<file path="config.mk">
export PLATFORM = asap7
export DESIGN_NAME = fft_bitrev_reader
export DESIGN_NICKNAME = d
export VERILOG_FILES = /design/src/rtl/fft_pkg.sv /design/src/rtl/fft_counter.sv /design/src/rtl/fft_skid_fifo2.sv /design/src/rtl/fft_bitrev_reader.sv
export SDC_FILE = /design/constraint.sdc
export NUM_CORES = 1
export LEC_CHECK = 0
export BUFFER_PORTS_ARGS = -buffer_cell BUFx2_ASAP7_75t_R
export CAP_MARGIN = 20
export CORE_MARGIN = 1.2
export CORE_UTILIZATION = 51
export CORNER = WC
export DETAILED_ROUTE_END_ITERATION = 10
export GPL_ROUTABILITY_DRIVEN = 0
export GPL_TIMING_DRIVEN = 0
export HOLD_SLACK_MARGIN = 5.0
export MAX_ROUTING_LAYER = M5
export PLACE_DENSITY = 0.78
export SETUP_SLACK_MARGIN = 5.0
export SYNTH_ARGS = -nofsm -noshare
export SYNTH_HDL_FRONTEND = slang
export SYNTH_SLANG_ARGS = --single-unit
export TNS_END_PERCENT = 5
</file>
<file path="constraint.sdc">
# times in ps, capacitances in fF
create_clock -name clk -period 340 [get_ports clk]
set_clock_uncertainty 10 [all_clocks]
set_input_delay 51 -clock clk [delete_from_list [all_inputs] [get_ports clk]]
set_output_delay 51 -clock clk [all_outputs]
set_load 5 [all_outputs]
</file>
<file path="src/rtl/fft_pkg.sv">
// Shared definitions for the FFT sample-buffer read side.
// Holds the default sizes, the FSM state type and a bit-reversal helper.
package fft_pkg;

    localparam int LOG2N_DEF      = 8;
    localparam int DATA_WIDTH_DEF = 32;
    localparam int LOG2N_MAX      = 16;

    typedef enum logic [1:0] {
        IDLE  = 2'd0,
        READ  = 2'd1,
        DRAIN = 2'd2
    } state_t;

    // Reverses the low w bits of v; bits at and above w come back as zero.
    function automatic logic [LOG2N_MAX-1:0] bitrev(input logic [LOG2N_MAX-1:0] v, input int w);
        logic [LOG2N_MAX-1:0] r;
        r = '0;
        for (int i = 0; i < LOG2N_MAX; i++) begin
            if (i < w) r[i] = v[w-1-i];
        end
        return r;
    endfunction

endpackage

</file>
<file path="src/rtl/fft_counter.sv">
// Enable-driven wrap-around counter; o_max flags the terminal count.
module fft_counter #(
    parameter int unsigned      WIDTH = 8,
    parameter logic [WIDTH-1:0] MAX   = {WIDTH{1'b1}}
) (
    input  logic             clk,
    input  logic             rst,
    input  logic             i_en,
    output logic [WIDTH-1:0] o_count,
    output logic             o_max
);

    assign o_max = (o_count == MAX);

    // NOTE: clocked state uses non-blocking assignments so every flop samples pre-edge values.
    always_ff @(posedge clk) begin
        if (rst) begin
            o_count <= '0;
        end else if (i_en) begin
            o_count <= o_max ? '0 : o_count + 1'b1;
        end
    end

endmodule

</file>
<file path="src/rtl/fft_skid_fifo2.sv">
// Two-entry valid/ready FIFO; the head entry drives the output directly.
module fft_skid_fifo2 #(
    parameter int WIDTH = 33
) (
    input  logic             clk,
    input  logic             rst,
    input  logic             i_push,
    input  logic [WIDTH-1:0] i_data,
    input  logic             i_ready,
    output logic             o_valid,
    output logic [WIDTH-1:0] o_data,
    output logic [1:0]       o_occ
);

    logic [WIDTH-1:0] head_q;
    logic [WIDTH-1:0] tail_q;
    logic [1:0]       occ_q;
    logic             pop;

    assign o_valid = (occ_q != 2'd0);
    assign o_data  = head_q;
    assign o_occ   = occ_q;
    assign pop     = o_valid && i_ready;

    // NOTE: the two storage entries are reset as well, because o_data must read zero out of reset.
    always_ff @(posedge clk) begin
        if (rst) begin
            head_q <= '0;
            tail_q <= '0;
            occ_q  <= 2'd0;
        end else begin
            case ({i_push, pop})
                2'b10: begin
                    if (occ_q == 2'd0) head_q <= i_data;
                    else               tail_q <= i_data;
                    occ_q <= occ_q + 2'd1;
                end
                2'b01: begin
                    head_q <= tail_q;
                    occ_q  <= occ_q - 2'd1;
                end
                2'b11: begin
                    if (occ_q == 2'd1) begin
                        head_q <= i_data;
                    end else begin
                        head_q <= tail_q;
                        tail_q <= i_data;
                    end
                end
                default: ;
            endcase
        end
    end

endmodule

</file>
<file path="src/rtl/fft_bitrev_reader.sv">
// Reads one N-word frame from a synchronous BRAM in bit-reversed (or natural)
// order and streams it out on valid/ready with full backpressure.
module fft_bitrev_reader
    import fft_pkg::*;
#(
    parameter int LOG2N       = LOG2N_DEF,
    parameter int DATA_WIDTH  = DATA_WIDTH_DEF,
    parameter bit BIT_REVERSE = 1'b1
) (
    input  logic                  clk,
    input  logic                  rst,
    input  logic                  i_start,
    output logic                  o_busy,
    output logic                  o_done,
    output logic                  o_rd_en,
    output logic [LOG2N-1:0]      o_rd_addr,
    input  logic [DATA_WIDTH-1:0] i_rd_data,
    output logic                  o_valid,
    input  logic                  i_ready,
    output logic [DATA_WIDTH-1:0] o_data,
    output logic                  o_last
);

    localparam logic [LOG2N-1:0] CNT_MAX = {LOG2N{1'b1}};

    state_t              state_q, state_d;
    logic [LOG2N-1:0]    cnt;
    logic                cnt_max;
    logic                inflight_q;
    logic                last_q;
    logic                done_q;
    logic [1:0]          occ;
    logic                pop;
    logic                issue;
    logic [DATA_WIDTH:0] head;

    assign pop = o_valid && i_ready;

    // Never have more words owed to the FIFO than it can hold after this cycle's pop.
    assign issue = (state_q == READ) &&
                   (({1'b0, occ} + {2'b00, inflight_q}) < (3'd2 + {2'b00, pop}));

    fft_counter #(
        .WIDTH (LOG2N),
        .MAX   (CNT_MAX)
    ) u_cnt (
        .clk     (clk),
        .rst     (rst),
        .i_en    (issue),
        .o_count (cnt),
        .o_max   (cnt_max)
    );

    assign o_rd_en   = issue;
    assign o_rd_addr = BIT_REVERSE ? LOG2N'(bitrev(LOG2N_MAX'(cnt), LOG2N)) : cnt;
    assign o_busy    = (state_q != IDLE);
    assign o_done    = done_q;

    // NOTE: next-state is assigned a default first so no path leaves it unassigned (no latch).
    always_comb begin
        state_d = state_q;
        case (state_q)
            IDLE:    if (i_start)          state_d = READ;
            READ:    if (issue && cnt_max) state_d = DRAIN;
            DRAIN:   if (pop && o_last)    state_d = IDLE;
            default:                       state_d = IDLE;
        endcase
    end

    always_ff @(posedge clk) begin
        if (rst) begin
            state_q    <= IDLE;
            inflight_q <= 1'b0;
            last_q     <= 1'b0;
            done_q     <= 1'b0;
        end else begin
            state_q    <= state_d;
            inflight_q <= issue;
            last_q     <= issue && cnt_max;
            done_q     <= (state_q == DRAIN) && pop && o_last;
        end
    end

    // The last tag rides alongside its data word through the FIFO.
    fft_skid_fifo2 #(
        .WIDTH (DATA_WIDTH + 1)
    ) u_fifo (
        .clk     (clk),
        .rst     (rst),
        .i_push  (inflight_q),
        .i_data  ({last_q, i_rd_data}),
        .i_ready (i_ready),
        .o_valid (o_valid),
        .o_data  (head),
        .o_occ   (occ)
    );

    assign o_last = head[DATA_WIDTH];
    assign o_data = head[DATA_WIDTH-1:0];

endmodule

</file>
== Word level (Yosys, flattened, before mapping) ==
Index checks and enable logic that the tools add are counted.
Cells by class
  eq/ne operators: 13
  $add $sub $neg: 5
  magnitude comparators: 1
  mux-type cells: 12
  reduce and logical (&&, ||, !) cells: 16
Operators by type and width (count)
  $mux 33: 4
  $pmux 33 s3: 1
  $pmux 33 s2: 1
  $add 8x1->8 const B: 1
  $eq 8x8->1 const B: 1
  $mux 8: 1
  $ne 2x2->1 const B: 4
  $reduce_bool 2->1: 4
  $eq 2x1->1 const B: 3
  $eq 2x2->1 const B: 3
  $logic_and 1x1->1: 6
  $mux 2: 3
  $pmux 2 s3: 1
  $reduce_and 3->1: 2
  $logic_not 2->1: 2
  $ne 2x1->1 const B: 2
  $pmux 2 s2: 1
  $add 2x1->3: 1
  $add 2x1->3 const A: 1
  $lt 3x3->1: 1
  $reduce_bool 3->1: 1
  $add 2x1->2 const B: 1
  $reduce_and 2->1: 1
  $sub 2x1->2 const B: 1
Word-level totals
  input port bits: 36
  register bits: 81

== Logic depth before layout (Yosys ltp) ==
Gate-level depths: netlist of the first run.
  depth in word-level cells: 8
  mapped depth: 8

== By module ==
A second synthesis of the first run with hierarchy kept.
Second synthesis, totals
  cells, all modules: 453
  area, all modules: 59.968 sq um
By module, submodules not included
  fft_skid_fifo2: cells each 382, area an instance 50.884 sq um, seq. area each 19.829 sq um, times used 1
  fft_counter: cells each 43, area an instance 5.526 sq um, seq. area each 2.333 sq um, times used 1
  fft_bitrev_reader: cells each 28, area an instance 3.558 sq um, seq. area each 1.458 sq um, times used 1

== Worst setup path before layout of the first run ==
OpenSTA, ideal clock, no wires.
  path kind: register to register
  from: register u_fifo.occ_q[1] (netlist: u_fifo.o_occ[1])
  to: register u_fifo.head_q[22] (netlist: u_fifo.o_data[22])
  arrival time: 343.0 ps
  stages on the path, launching flop included: 8
  period minus slack after synthesis: 380.3 ps
  path buffers: 3
  setup slack: -40.3 ps
  cell sequence: DFFHQNx1 BUFx6f NAND2x2 NAND2x1 AOI21x1 BUFx2 AO32x1 BUFx3
On the way
  cells in the longest elaborated chain, start to end: 5
  elaborated cells between the ends (all ways): 12
Ends and longest elaborated chain
  start: declaration: RTL line fft_skid_fifo2.sv:17  | logic [1:0] occ_q;
  start signal: assignment: RTL line fft_skid_fifo2.sv:36  | occ_q <= occ_q + 2'd1;
  start signal: assignment: RTL line fft_skid_fifo2.sv:40  | occ_q <= occ_q - 2'd1;
  $reduce_bool 2->1 (*): RTL line fft_skid_fifo2.sv:20  | assign o_valid = (occ_q != 2'd0);
  via o_valid: RTL line fft_bitrev_reader.sv:18  | output logic o_valid,
  $logic_and 1x1->1 (*): RTL line fft_skid_fifo2.sv:23  | assign pop = o_valid && i_ready;
  $eq 2x2->1 / $eq 2x1->1 (equally long branches): RTL line fft_skid_fifo2.sv:32  | case ({i_push, pop})
  $ne 2x1->1 (no line) / $reduce_bool 3->1 (equally long branches)
  $reduce_and 2->1 (no line)
  end signal: assignment: RTL line fft_skid_fifo2.sv:34  | if (occ_q == 2'd0) head_q <= i_data;
  end signal: assignment: RTL line fft_skid_fifo2.sv:39  | head_q <= tail_q;
  end signal: assignment: RTL line fft_skid_fifo2.sv:44  | head_q <= i_data;
  end: declaration: RTL line fft_skid_fifo2.sv:15  | logic [WIDTH-1:0] head_q;
The timed path passes the listed nets; every way through them passes the cells marked *.
A chain may end at the register's enable or synchronous reset.

== Worst setup path in the final report of the first run ==
  from: register u_fifo.occ_q[1] (netlist: u_fifo.o_occ[1])
  to: output port o_rd_en
On the way
  cells in the longest elaborated chain, start to end: 5
  elaborated cells between the ends (all ways): 6
Ends and longest elaborated chain
  $reduce_bool 2->1: RTL line fft_skid_fifo2.sv:20
  $logic_and 1x1->1: RTL line fft_bitrev_reader.sv:37  | assign pop = o_valid && i_ready;
  $add 2x1->3: RTL line fft_bitrev_reader.sv:41  | (({1'b0, occ} + {2'b00, inflight_q}) < (3'd2 + {2'b00, pop}));
  $lt 3x3->1 (*): RTL line fft_bitrev_reader.sv:41
  $logic_and 1x1->1 (*): RTL line fft_bitrev_reader.sv:40  | assign issue = (state_q == READ) &&
  end: declaration: RTL line fft_bitrev_reader.sv:15  | output logic o_rd_en,
Mark *: on every way between the ends. The rest lies on a longest branch, timed or not.

==> reports/results.ini, run 1 <==
[finish]
drive_gt1_share_pct=45.01
final_core_util_pct=63.84
fillers=633
syn_to_final_growth_pct=22.24
final_common_cell=BUFx2
fin_area_um2=71.88
nets=642
final_cell_mix=BUFx2, INVx1, DFFHQNx1, AO21x1, OR3x1
n_antenna_cell=0

[grt]
gr-usage-m4_pct=2.476
grt.busiest_layer=M2
m2_usage_pct=18.52
grt_pass1_wl_um=1978
overflow=0
grt_max_degree=14
use_m3_pct=17.17
grt_pass1_vias=4415
grt_use_total_pct=11.19

[synthesis]
yosys_warnings=1
synth_top_flop_cell=DFFHQNx1
synth-seq-area-share_pct=40.17
synth_top_area_share_pct=40.17
syn-cell-area_um2=58.80
async_flop_share_pct=0
ys_ff_latch=81
synth.distinct_cells=29
yosysTopAreaCell=DFFHQNx1
netlist_instances=497
synth_area_leaders=DFFHQNx1, BUFx2, OA211x2
postSynthNetCount=533
syn_avg_cell_area_um2=0.1183

[sta]
maxSlewHeadroom_pct=68.31
whs_ps=19.31
slew_violations=0
worst_pin_slew_ps=101.4
hold_viol_final=0
layout_min_cycle_time_ps=416.0
post-route-period-util_pct=122.4
finalSetupViolCount=80
fmax_mhz=2404
fin_ws_ps=-76.01
rsz0062_at_grt=true

[floorplanning]
die_y_um=13.14
start_util_pct=52.23
num_io_pins=81
die_area_um2=172.6
die_x_um=13.14
design.core.area_um2=112.6
rows=39

[critical_path]
reg2reg_slack_ps=-68
critPathCaptureType=output port
worstSetupPathType=reg -> out
cp-start-kind=register
crit_fanout=3
crit_start=u_fifo.o_occ[1]$_SDFFE_PP0P_
rr_worst_depth=8
crit_arrival_ps=355
crit_required_ps=279
reg2reg_to=u_fifo.o_data[20]$_SDFFE_PP0P_
rr_startpoint=inflight_q$_SDFF_PP0_

[clock_network]
cts_buffers=9
cts_root_buf=BUFx4
htree_levels=3
clock_latency_ps=93
cts_tree=built
clkTransAtPathRegs_ps=36
clock_path_buffers=2
clock-sinks=81

[pwr]
p_clk_share_pct=26.8
total_power_uw=540.9
intPower_uw=385.0
p_sw_uw=154.8
pwr_density_cell_nw_per_um2=7525
p_leak_nw=1091
ir_drop_uv=4079
power_frac_comb_pct=27.2
seqPwrFrac_pct=46.0
sw_frac_of_total_pct=28.62

[drt]
wl_per_cell_um=1.759
drt_pass1_iterations=4
drt_iter0_drc=92
postRouteAntennaNets=0
wl_um=1212
viasPerCell=6.578
drc_errors=0
vias=4532

[job]
maxCapViolCount=0

[min_path]
hold_end=u_fifo.o_occ[1]$_SDFFE_PP0P_
hp-class=in -> reg
min-delay-start=i_ready
hold_depth=4

[outcome]
status=finished, violations left
violations=negative setup slack

[place]
port_buffers=79
dp_hpwl_um=865.1
place_area_um2=67.08

[how the worst max path moves through the flow]
stage / endpoint / cells after the start
CTS: o_rd_en / 5
global placement: u_fifo.tail_q[10]$_SDFFE_PP0P_ / 8
detailed placement: u_fifo.tail_q[8]$_SDFFE_PP0P_ / 8
finish: o_rd_en / 5
global route: o_rd_en / 5
floorplan: u_fifo.tail_q[10]$_SDFFE_PP0P_ / 8
[synthesized netlist by cell type, types with 4 or more instances]
cell,count
INVx1,85
DFFHQNx1,81
BUFx2,69
AO21x1,39
OR3x1,38
NAND2x1,37
OA211x2,36
AO32x1,33
BUFx3,25
OA21x2,6
OR4x1,6
BUFx4f,5
BUFx6f,5
AND2x2,4
AND3x1,4
OR5x1,4
[power by group through the flow]
stage	Sequential [mW]	Clock [mW]	Combinational, mW
global route	0.249	0.153	0.154
finish	0.249	0.145	0.147
CTS	0.249	0.146	0.141
detailed placement	0.259	0	0.134
global placement	0.258	0	0.133
floorplan	0.258	0	0.105
[kinds of logic (layout without fill, tap and decap cells)]
| kind of cell | count (synthesis) | count (layout) | synth area share (%) |
|---|---|---|---|
| flops | 81 | 81 | 40.17 |
| compound gates | 122 | 122 | 22.37 |
| buf+inv | 189 | 303 | 20.83 |
| xor+xnor | 2 | 2 | 0.5455 |
| simple gates | 103 | 103 | 16.09 |
[area by class of cell]
cell class	instances	area, µm²	area share [%]
Inverter	85	3.747	5.213
Multi-Input combinational cell	227	23.01	32.01
Sequential cell	81	23.62	32.86
Timing Repair Buffer	98	7.873	10.95
Buffer	104	9.564	13.31
Clock inverter	4	0.2916	0.4057
Tap cell	78	2.274	3.164
Clock buffer	12	1.502	2.089
[metrics by stage]
step / cells / worst slack, ps / setup TNS [ps]
floorplan: 497 / -34.33 / -1921
global placement: 654 / -45.42 / -2484
detailed placement: 654 / -47.85 / -2624
CTS: 686 / -77.84 / -3689
global route: 689 / -89.79 / -4664
finish: 689 / -76.01 / -3859
[worst max-delay path: stages, from the launching register on]
cell	delay, ps
DFFHQNx1	85
BUFx6f	35
AO21x1	37
AO21x2	45
AND2x4	32
BUFx6f	29
[flip-flops by register name, indices dropped and copies added (netlist names)]
| signal | count |
|---|---|
| u_cnt.o_count | 8 |
| u_fifo.o_data | 33 |
| o_done | 1 |
| u_fifo.o_occ | 2 |
| inflight_q | 1 |
| last_q | 1 |
| u_fifo.tail_q | 33 |
| state_q | 2 |
[layer usage]
metal | routed length [µm] | share of wire (%)
M7 | 0 | 0
M6 | 0 | 0
M5 | 56 | 4.6
M4 | 110 | 9.1
M3 | 581 | 48
M2 | 463 | 38
[repair_timing]
action,CTS,global route
hold endpoints to repair,5,0
setup endpoints to repair,81,87
setup buffers,11,1
cloned,2,2
resized for setup,31,21
pin swaps,13,12
hold buffers,3,0
No activity file was read; power rests on OpenSTA's default activity.
==> run 2, diff against run 1 <==
--- a/config.mk
+++ b/config.mk
@@ -17,6 +17,7 @@
 export MAX_ROUTING_LAYER = M5
 export PLACE_DENSITY = 0.78
 export SETUP_SLACK_MARGIN = 5.0
+export SKIP_CTS_REPAIR_TIMING = 1
 export SYNTH_ARGS = -nofsm -noshare
 export SYNTH_HDL_FRONTEND = slang
 export SYNTH_SLANG_ARGS = --single-unit
==> reports/results.ini, run 2 (synthesized netlist as in run 1, its figures left out) <==
[outcome]
status=finished, violations left
violations=negative setup slack

[place]
place_area_um2=67.08  ; unchanged
port_buffers=79  ; unchanged
placedCellCount=654  ; unchanged
dp_hpwl_um=865.1  ; unchanged

[grt]
grt_max_degree=14  ; unchanged
grt_pass1_vias=4292  ; -2.8%
grt_pass1_wl_um=1912  ; -3.3%
overflow=0  ; unchanged
grt_use_total_pct=10.80  ; -0.39 points

[floorplanning]
die_area_um2=172.6  ; unchanged
die_y_um=13.14  ; unchanged
rows=39  ; unchanged
design.core.area_um2=112.6  ; unchanged
num_io_pins=81  ; unchanged
start_util_pct=52.23  ; unchanged
die_x_um=13.14  ; unchanged

[clock_network]
cts_tree=built
clkTransAtPathRegs_ps=37  ; about the same
cts_root_buf=BUFx4
clock_path_buffers=2  ; unchanged
htree_levels=3  ; unchanged
cts_buffers=9  ; unchanged
clock-sinks=81  ; unchanged
clock_latency_ps=93  ; about the same

[finish]
final_cell_mix=BUFx2, INVx1, DFFHQNx1, BUFx3
final_common_cell=BUFx2
nets=639  ; -0.47%
fillers=635  ; +0.32%
drive_gt1_share_pct=44.57  ; -0.44 points
final_core_util_pct=63.05  ; -0.79 points
n_antenna_cell=0  ; unchanged
syn_to_final_growth_pct=20.73
fin_area_um2=70.99  ; -1.2%
fin_cells=686  ; -0.44%

[critical_path]
critPathCaptureType=output port
path_cells=BUFx6f, OA21x2, AO21x2, AND2x4, BUFx6f
crit_arrival_ps=360  ; +5 ps
worstSetupPathType=reg -> out
worst_path_most_repeated_cell=BUFx6f
cp-start-kind=register
crit_required_ps=279  ; about the same
rr_startpoint=inflight_q$_SDFF_PP0_
crit_path_top_delay_cell=DFFHQNx1
rr_worst_depth=8  ; unchanged
reg2reg_slack_ps=-71  ; -3 ps
reg2reg_to=u_fifo.o_data[21]$_SDFFE_PP0P_
cpPeakStageDelay_ps=85  ; about the same
crit_fanout=3  ; unchanged

[drt]
postRouteAntennaNets=0  ; unchanged
drt_iter0_drc=78  ; -15%
viasPerCell=6.487  ; -1.4%
wl_um=1195  ; -1.4%
vias=4450  ; -1.8%
drc_errors=0  ; unchanged
drt_pass1_iterations=4  ; unchanged
wl_per_cell_um=1.742  ; -0.97%

[min_path]
hp-class=in -> reg
hold_end=u_fifo.o_occ[1]$_SDFFE_PP0P_
hold_depth=4  ; unchanged
min-delay-start=i_ready

[sta]
whs_ps=19.32  ; +0.01030 ps
hold_viol_final=0  ; unchanged
worst_pin_slew_ps=82.38  ; -19.03 ps
layout_min_cycle_time_ps=421.0  ; +5.005 ps
rsz0062_at_grt=true
fmax_mhz=2375  ; -1.2%
slew_violations=0  ; unchanged
maxSlewHeadroom_pct=74.26  ; +5.9 points
fin_ws_ps=-81.01  ; -5.005 ps
finalSetupViolCount=79  ; -1.3%
post-route-period-util_pct=123.8  ; +1.5 points

[pwr]
total_power_uw=534.4  ; -1.2%
p_leak_nw=1061  ; -2.8%
pwr_density_cell_nw_per_um2=7528  ; about the same
ir_drop_uv=4069  ; -0.26%

[job]
maxCapViolCount=0  ; unchanged

-- run 2: where the power goes --
| group | leakage (nW) | internal (mW) | switching (mW) |
|---|---|---|---|
| combinational | 821 | 0.0677 | 0.0722 |
| sequential | 209 | 0.244 | 0.00499 |
| clock | 30.9 | 0.0687 | 0.0761 |
-- run 2: worst max path at each step --
stage,startpoint,end,cells after the start
finish,inflight_q$_SDFF_PP0_,o_rd_en,5
global route,inflight_q$_SDFF_PP0_,o_rd_en,5
CTS,inflight_q$_SDFF_PP0_,o_rd_en,5
detailed placement,u_fifo.o_occ[0]$_SDFFE_PP0P_,u_fifo.tail_q[8]$_SDFFE_PP0P_,8
global placement,u_fifo.o_occ[0]$_SDFFE_PP0P_,u_fifo.tail_q[10]$_SDFFE_PP0P_,8
floorplan,u_fifo.o_occ[0]$_SDFFE_PP0P_,u_fifo.tail_q[10]$_SDFFE_PP0P_,8
-- run 2: cell type report --
type / instances / area, µm² / area share [%]
Clock buffer: 12 / 1.502 / 2.115
Multi-Input combinational cell: 227 / 23.01 / 32.41
Timing Repair Buffer: 96 / 7.523 / 10.60
Tap cell: 78 / 2.274 / 3.204
Inverter: 85 / 3.732 / 5.258
Clock inverter: 4 / 0.2916 / 0.4108
Buffer: 103 / 9.040 / 12.73
Sequential cell: 81 / 23.62 / 33.27
-- run 2: stage by stage --
stage | setup TNS, ps | setup slack (ps)
after floorplan | -1921 | -34.33
after global placement | -2484 | -45.42
after detailed placement | -2624 | -47.85
after CTS | -2989 | -125.7
after global routing | -4964 | -92.53
final | -4208 | -81.01
-- run 2: routing by layer --
metal  track usage, %  vias to the layer above  wire length (µm)
M1                  -                     1819                 -
M5              3.729                        0                54
M3              16.25                      257               570
M6                  -                        0                 0
M7                  -                        -                 0
M2              17.99                     2321               468
M4              2.544                       53               100
-- run 2: worst max-delay path, delay by kind of cell (launching register included) --
kind / cells / cell delay (ps)
AO/OA/AOI/OAI: 2 / 85
buffers and inverters: 2 / 62
flip-flops: 1 / 85
AND/OR/NAND/NOR: 1 / 35
==> run 3, diff against run 2 <==
--- a/config.mk
+++ b/config.mk
@@ -14,7 +14,6 @@
 export GPL_ROUTABILITY_DRIVEN = 0
 export GPL_TIMING_DRIVEN = 0
 export HOLD_SLACK_MARGIN = 5.0
-export MAX_ROUTING_LAYER = M5
 export PLACE_DENSITY = 0.78
 export SETUP_SLACK_MARGIN = 5.0
 export SKIP_CTS_REPAIR_TIMING = 1
==> reports/results.ini, run 3 (synthesized netlist as in run 1, its figures left out) <==
[critical_path]
crit_fanout=10  ; +7
critPathCaptureType=register
crit_arrival_ps=483  ; +123 ps
cp-start-kind=register
crit_required_ps=404  ; +125 ps
worstSetupPathType=reg -> reg

[sta]
fin_ws_ps=-79.57  ; +1.438 ps
post-route-period-util_pct=123.4  ; -0.42 points
fmax_mhz=2383  ; +0.34%
maxSlewHeadroom_pct=74.40  ; +0.14 points
finalSetupViolCount=80  ; +1.3%
layout_min_cycle_time_ps=419.6  ; -1.439 ps
rsz0062_at_grt=true
finalSetupTns_ps=-4359  ; -151.3 ps
slew_violations=0  ; unchanged
worst_pin_slew_ps=81.94  ; -0.4438 ps
hold_viol_final=0  ; unchanged

[floorplanning]
design.core.area_um2=112.6  ; unchanged
die_y_um=13.14  ; unchanged
rows=39  ; unchanged
die_area_um2=172.6  ; unchanged
die_x_um=13.14  ; unchanged
num_io_pins=81  ; unchanged
start_util_pct=52.23  ; unchanged

[place]
place_area_um2=67.08  ; unchanged
dp_hpwl_um=865.1  ; unchanged
placedCellCount=654  ; unchanged
port_buffers=79  ; unchanged

[pwr]
p_leak_nw=1058  ; -0.28%
ir_drop_uv=4066  ; about the same
pwr_density_cell_nw_per_um2=7517  ; -0.15%
p_sw_uw=152.8  ; -0.31%
sw_frac_of_total_pct=28.66  ; about the same
p_clk_share_pct=27.1  ; about the same
power_frac_comb_pct=26.2  ; about the same
seqPwrFrac_pct=46.7  ; about the same
intPower_uw=379.3  ; -0.19%

[drt]
drt_iter0_drc=79  ; +1.3%
drt_pass1_iterations=4  ; unchanged
wl_m2_um=445  ; -4.9%
viasPerCell=6.555  ; +1.1%
wl_um=1191  ; -0.33%
drc_errors=0  ; unchanged
m4_length_um=119  ; +19%
wl_per_cell_um=1.736  ; -0.33%
vias=4497  ; +1.1%
route.m3.wl_um=575  ; +0.88%
postRouteAntennaNets=0  ; unchanged

[finish]
final_common_cell=BUFx2
syn_to_final_growth_pct=20.63  ; about the same
nets=639  ; unchanged
seqCellArea_um2=23.62  ; unchanged
n_antenna_cell=0  ; unchanged
fillers=636  ; +0.16%
final_cell_mix=BUFx2, INVx1, DFFHQNx1, AO21x1, OR3x1
fin_area_um2=70.93  ; about the same
drive_gt1_share_pct=44.57  ; unchanged
multiInputGateArea_um2=23.01  ; unchanged
fin_cells=686  ; unchanged
final_core_util_pct=63.00  ; about the same

[grt]
grt_use_total_pct=8.296  ; -2.5 points
grt_pass1_vias=4278  ; -0.33%
overflow=0  ; unchanged
grt_max_degree=14  ; unchanged
grt_pass1_wl_um=1912  ; unchanged

[clock_network]
cts_buffers=9  ; unchanged
clock-sinks=81  ; unchanged
clkTransAtPathRegs_ps=37  ; about the same
htree_levels=3  ; unchanged
clock_latency_ps=93  ; about the same
cts_root_buf=BUFx4
cts_tree=built
clock_path_buffers=2  ; unchanged

[job]
maxCapViolCount=0  ; unchanged

[outcome]
status=finished, violations left
violations=negative setup slack

[min_path]
hp-class=in -> reg

## run 3: changes by cell type in the layout (fill, tap and decap cells not counted)
cell | previous run | this run
BUFx2 | 142 | 146
BUFx3 | 40 | 36
## run 3: layer usage
| metal | global-route usage, % | up-vias | share of wire [%] |
|---|---|---|---|
| M7 | 0 | - | 0 |
| M6 | 0 | 0 | 0 |
| M5 | 3.544 | 0 | 4.2 |
| M4 | 2.882 | 53 | 10 |
| M3 | 16.44 | 280 | 48 |
| M2 | 17.59 | 2345 | 37 |
| M1 | - | 1819 | - |
## run 3: critical path, cell delays in order (launching register included)
cell and delay [ps]:
DFFHQNx1 85, BUFx6f 30, BUFx2 38, INVx1 25, OAI21x1 47, BUFx2 65, AO21x1 37, AO32x1 35
BUFx2 27
## run 3: power by group through the flow
| stage | logic [mW] | registers (mW) | clock network [mW] |
|---|---|---|---|
| finish | 0.140 | 0.249 | 0.144 |
| global route | 0.146 | 0.249 | 0.153 |
| CTS | 0.135 | 0.249 | 0.146 |
| detailed placement | 0.134 | 0.259 | 0 |
| global placement | 0.133 | 0.258 | 0 |
| floorplan | 0.105 | 0.258 | 0 |
## run 3: final cells by class
type / count / area share [%]
Multi-Input combinational cell: 227 / 32.44
Sequential cell: 81 / 33.30
Clock inverter: 4 / 0.4111
Timing Repair Buffer: 96 / 10.61
Inverter: 85 / 5.262
Buffer: 103 / 12.66
Clock buffer: 12 / 2.117
Tap cell: 78 / 3.207
## run 3: path summary, 6_finish.rpt
path	depth (start not counted)	start	to	slack, ps
worst max-delay path	8	inflight_q$_SDFF_PP0_	u_fifo.o_data[3]$_SDFFE_PP0P_	-80
worst min-delay path	4	i_ready	u_fifo.o_occ[1]$_SDFFE_PP0P_	20
worst max register to register	8	inflight_q$_SDFF_PP0_	u_fifo.o_data[3]$_SDFFE_PP0P_	-80
worst min register to register	2	u_fifo.o_data[32]$_SDFFE_PP0P_	o_done$_SDFF_PP0_	91
## run 3: metrics by stage
| step | power (mW) | hold slack [ps] | setup slack (ps) |
|---|---|---|---|
| floorplan | 0.3632 | 73.38 | -34.33 |
| global placement | 0.3914 | 80.92 | -45.34 |
| detailed placement | 0.3929 | 83.14 | -47.77 |
| CTS | 0.5298 | -21.65 | -125.7 |
| global route | 0.5484 | 15.65 | -92.45 |
| finish | 0.5332 | 20.01 | -79.57 |
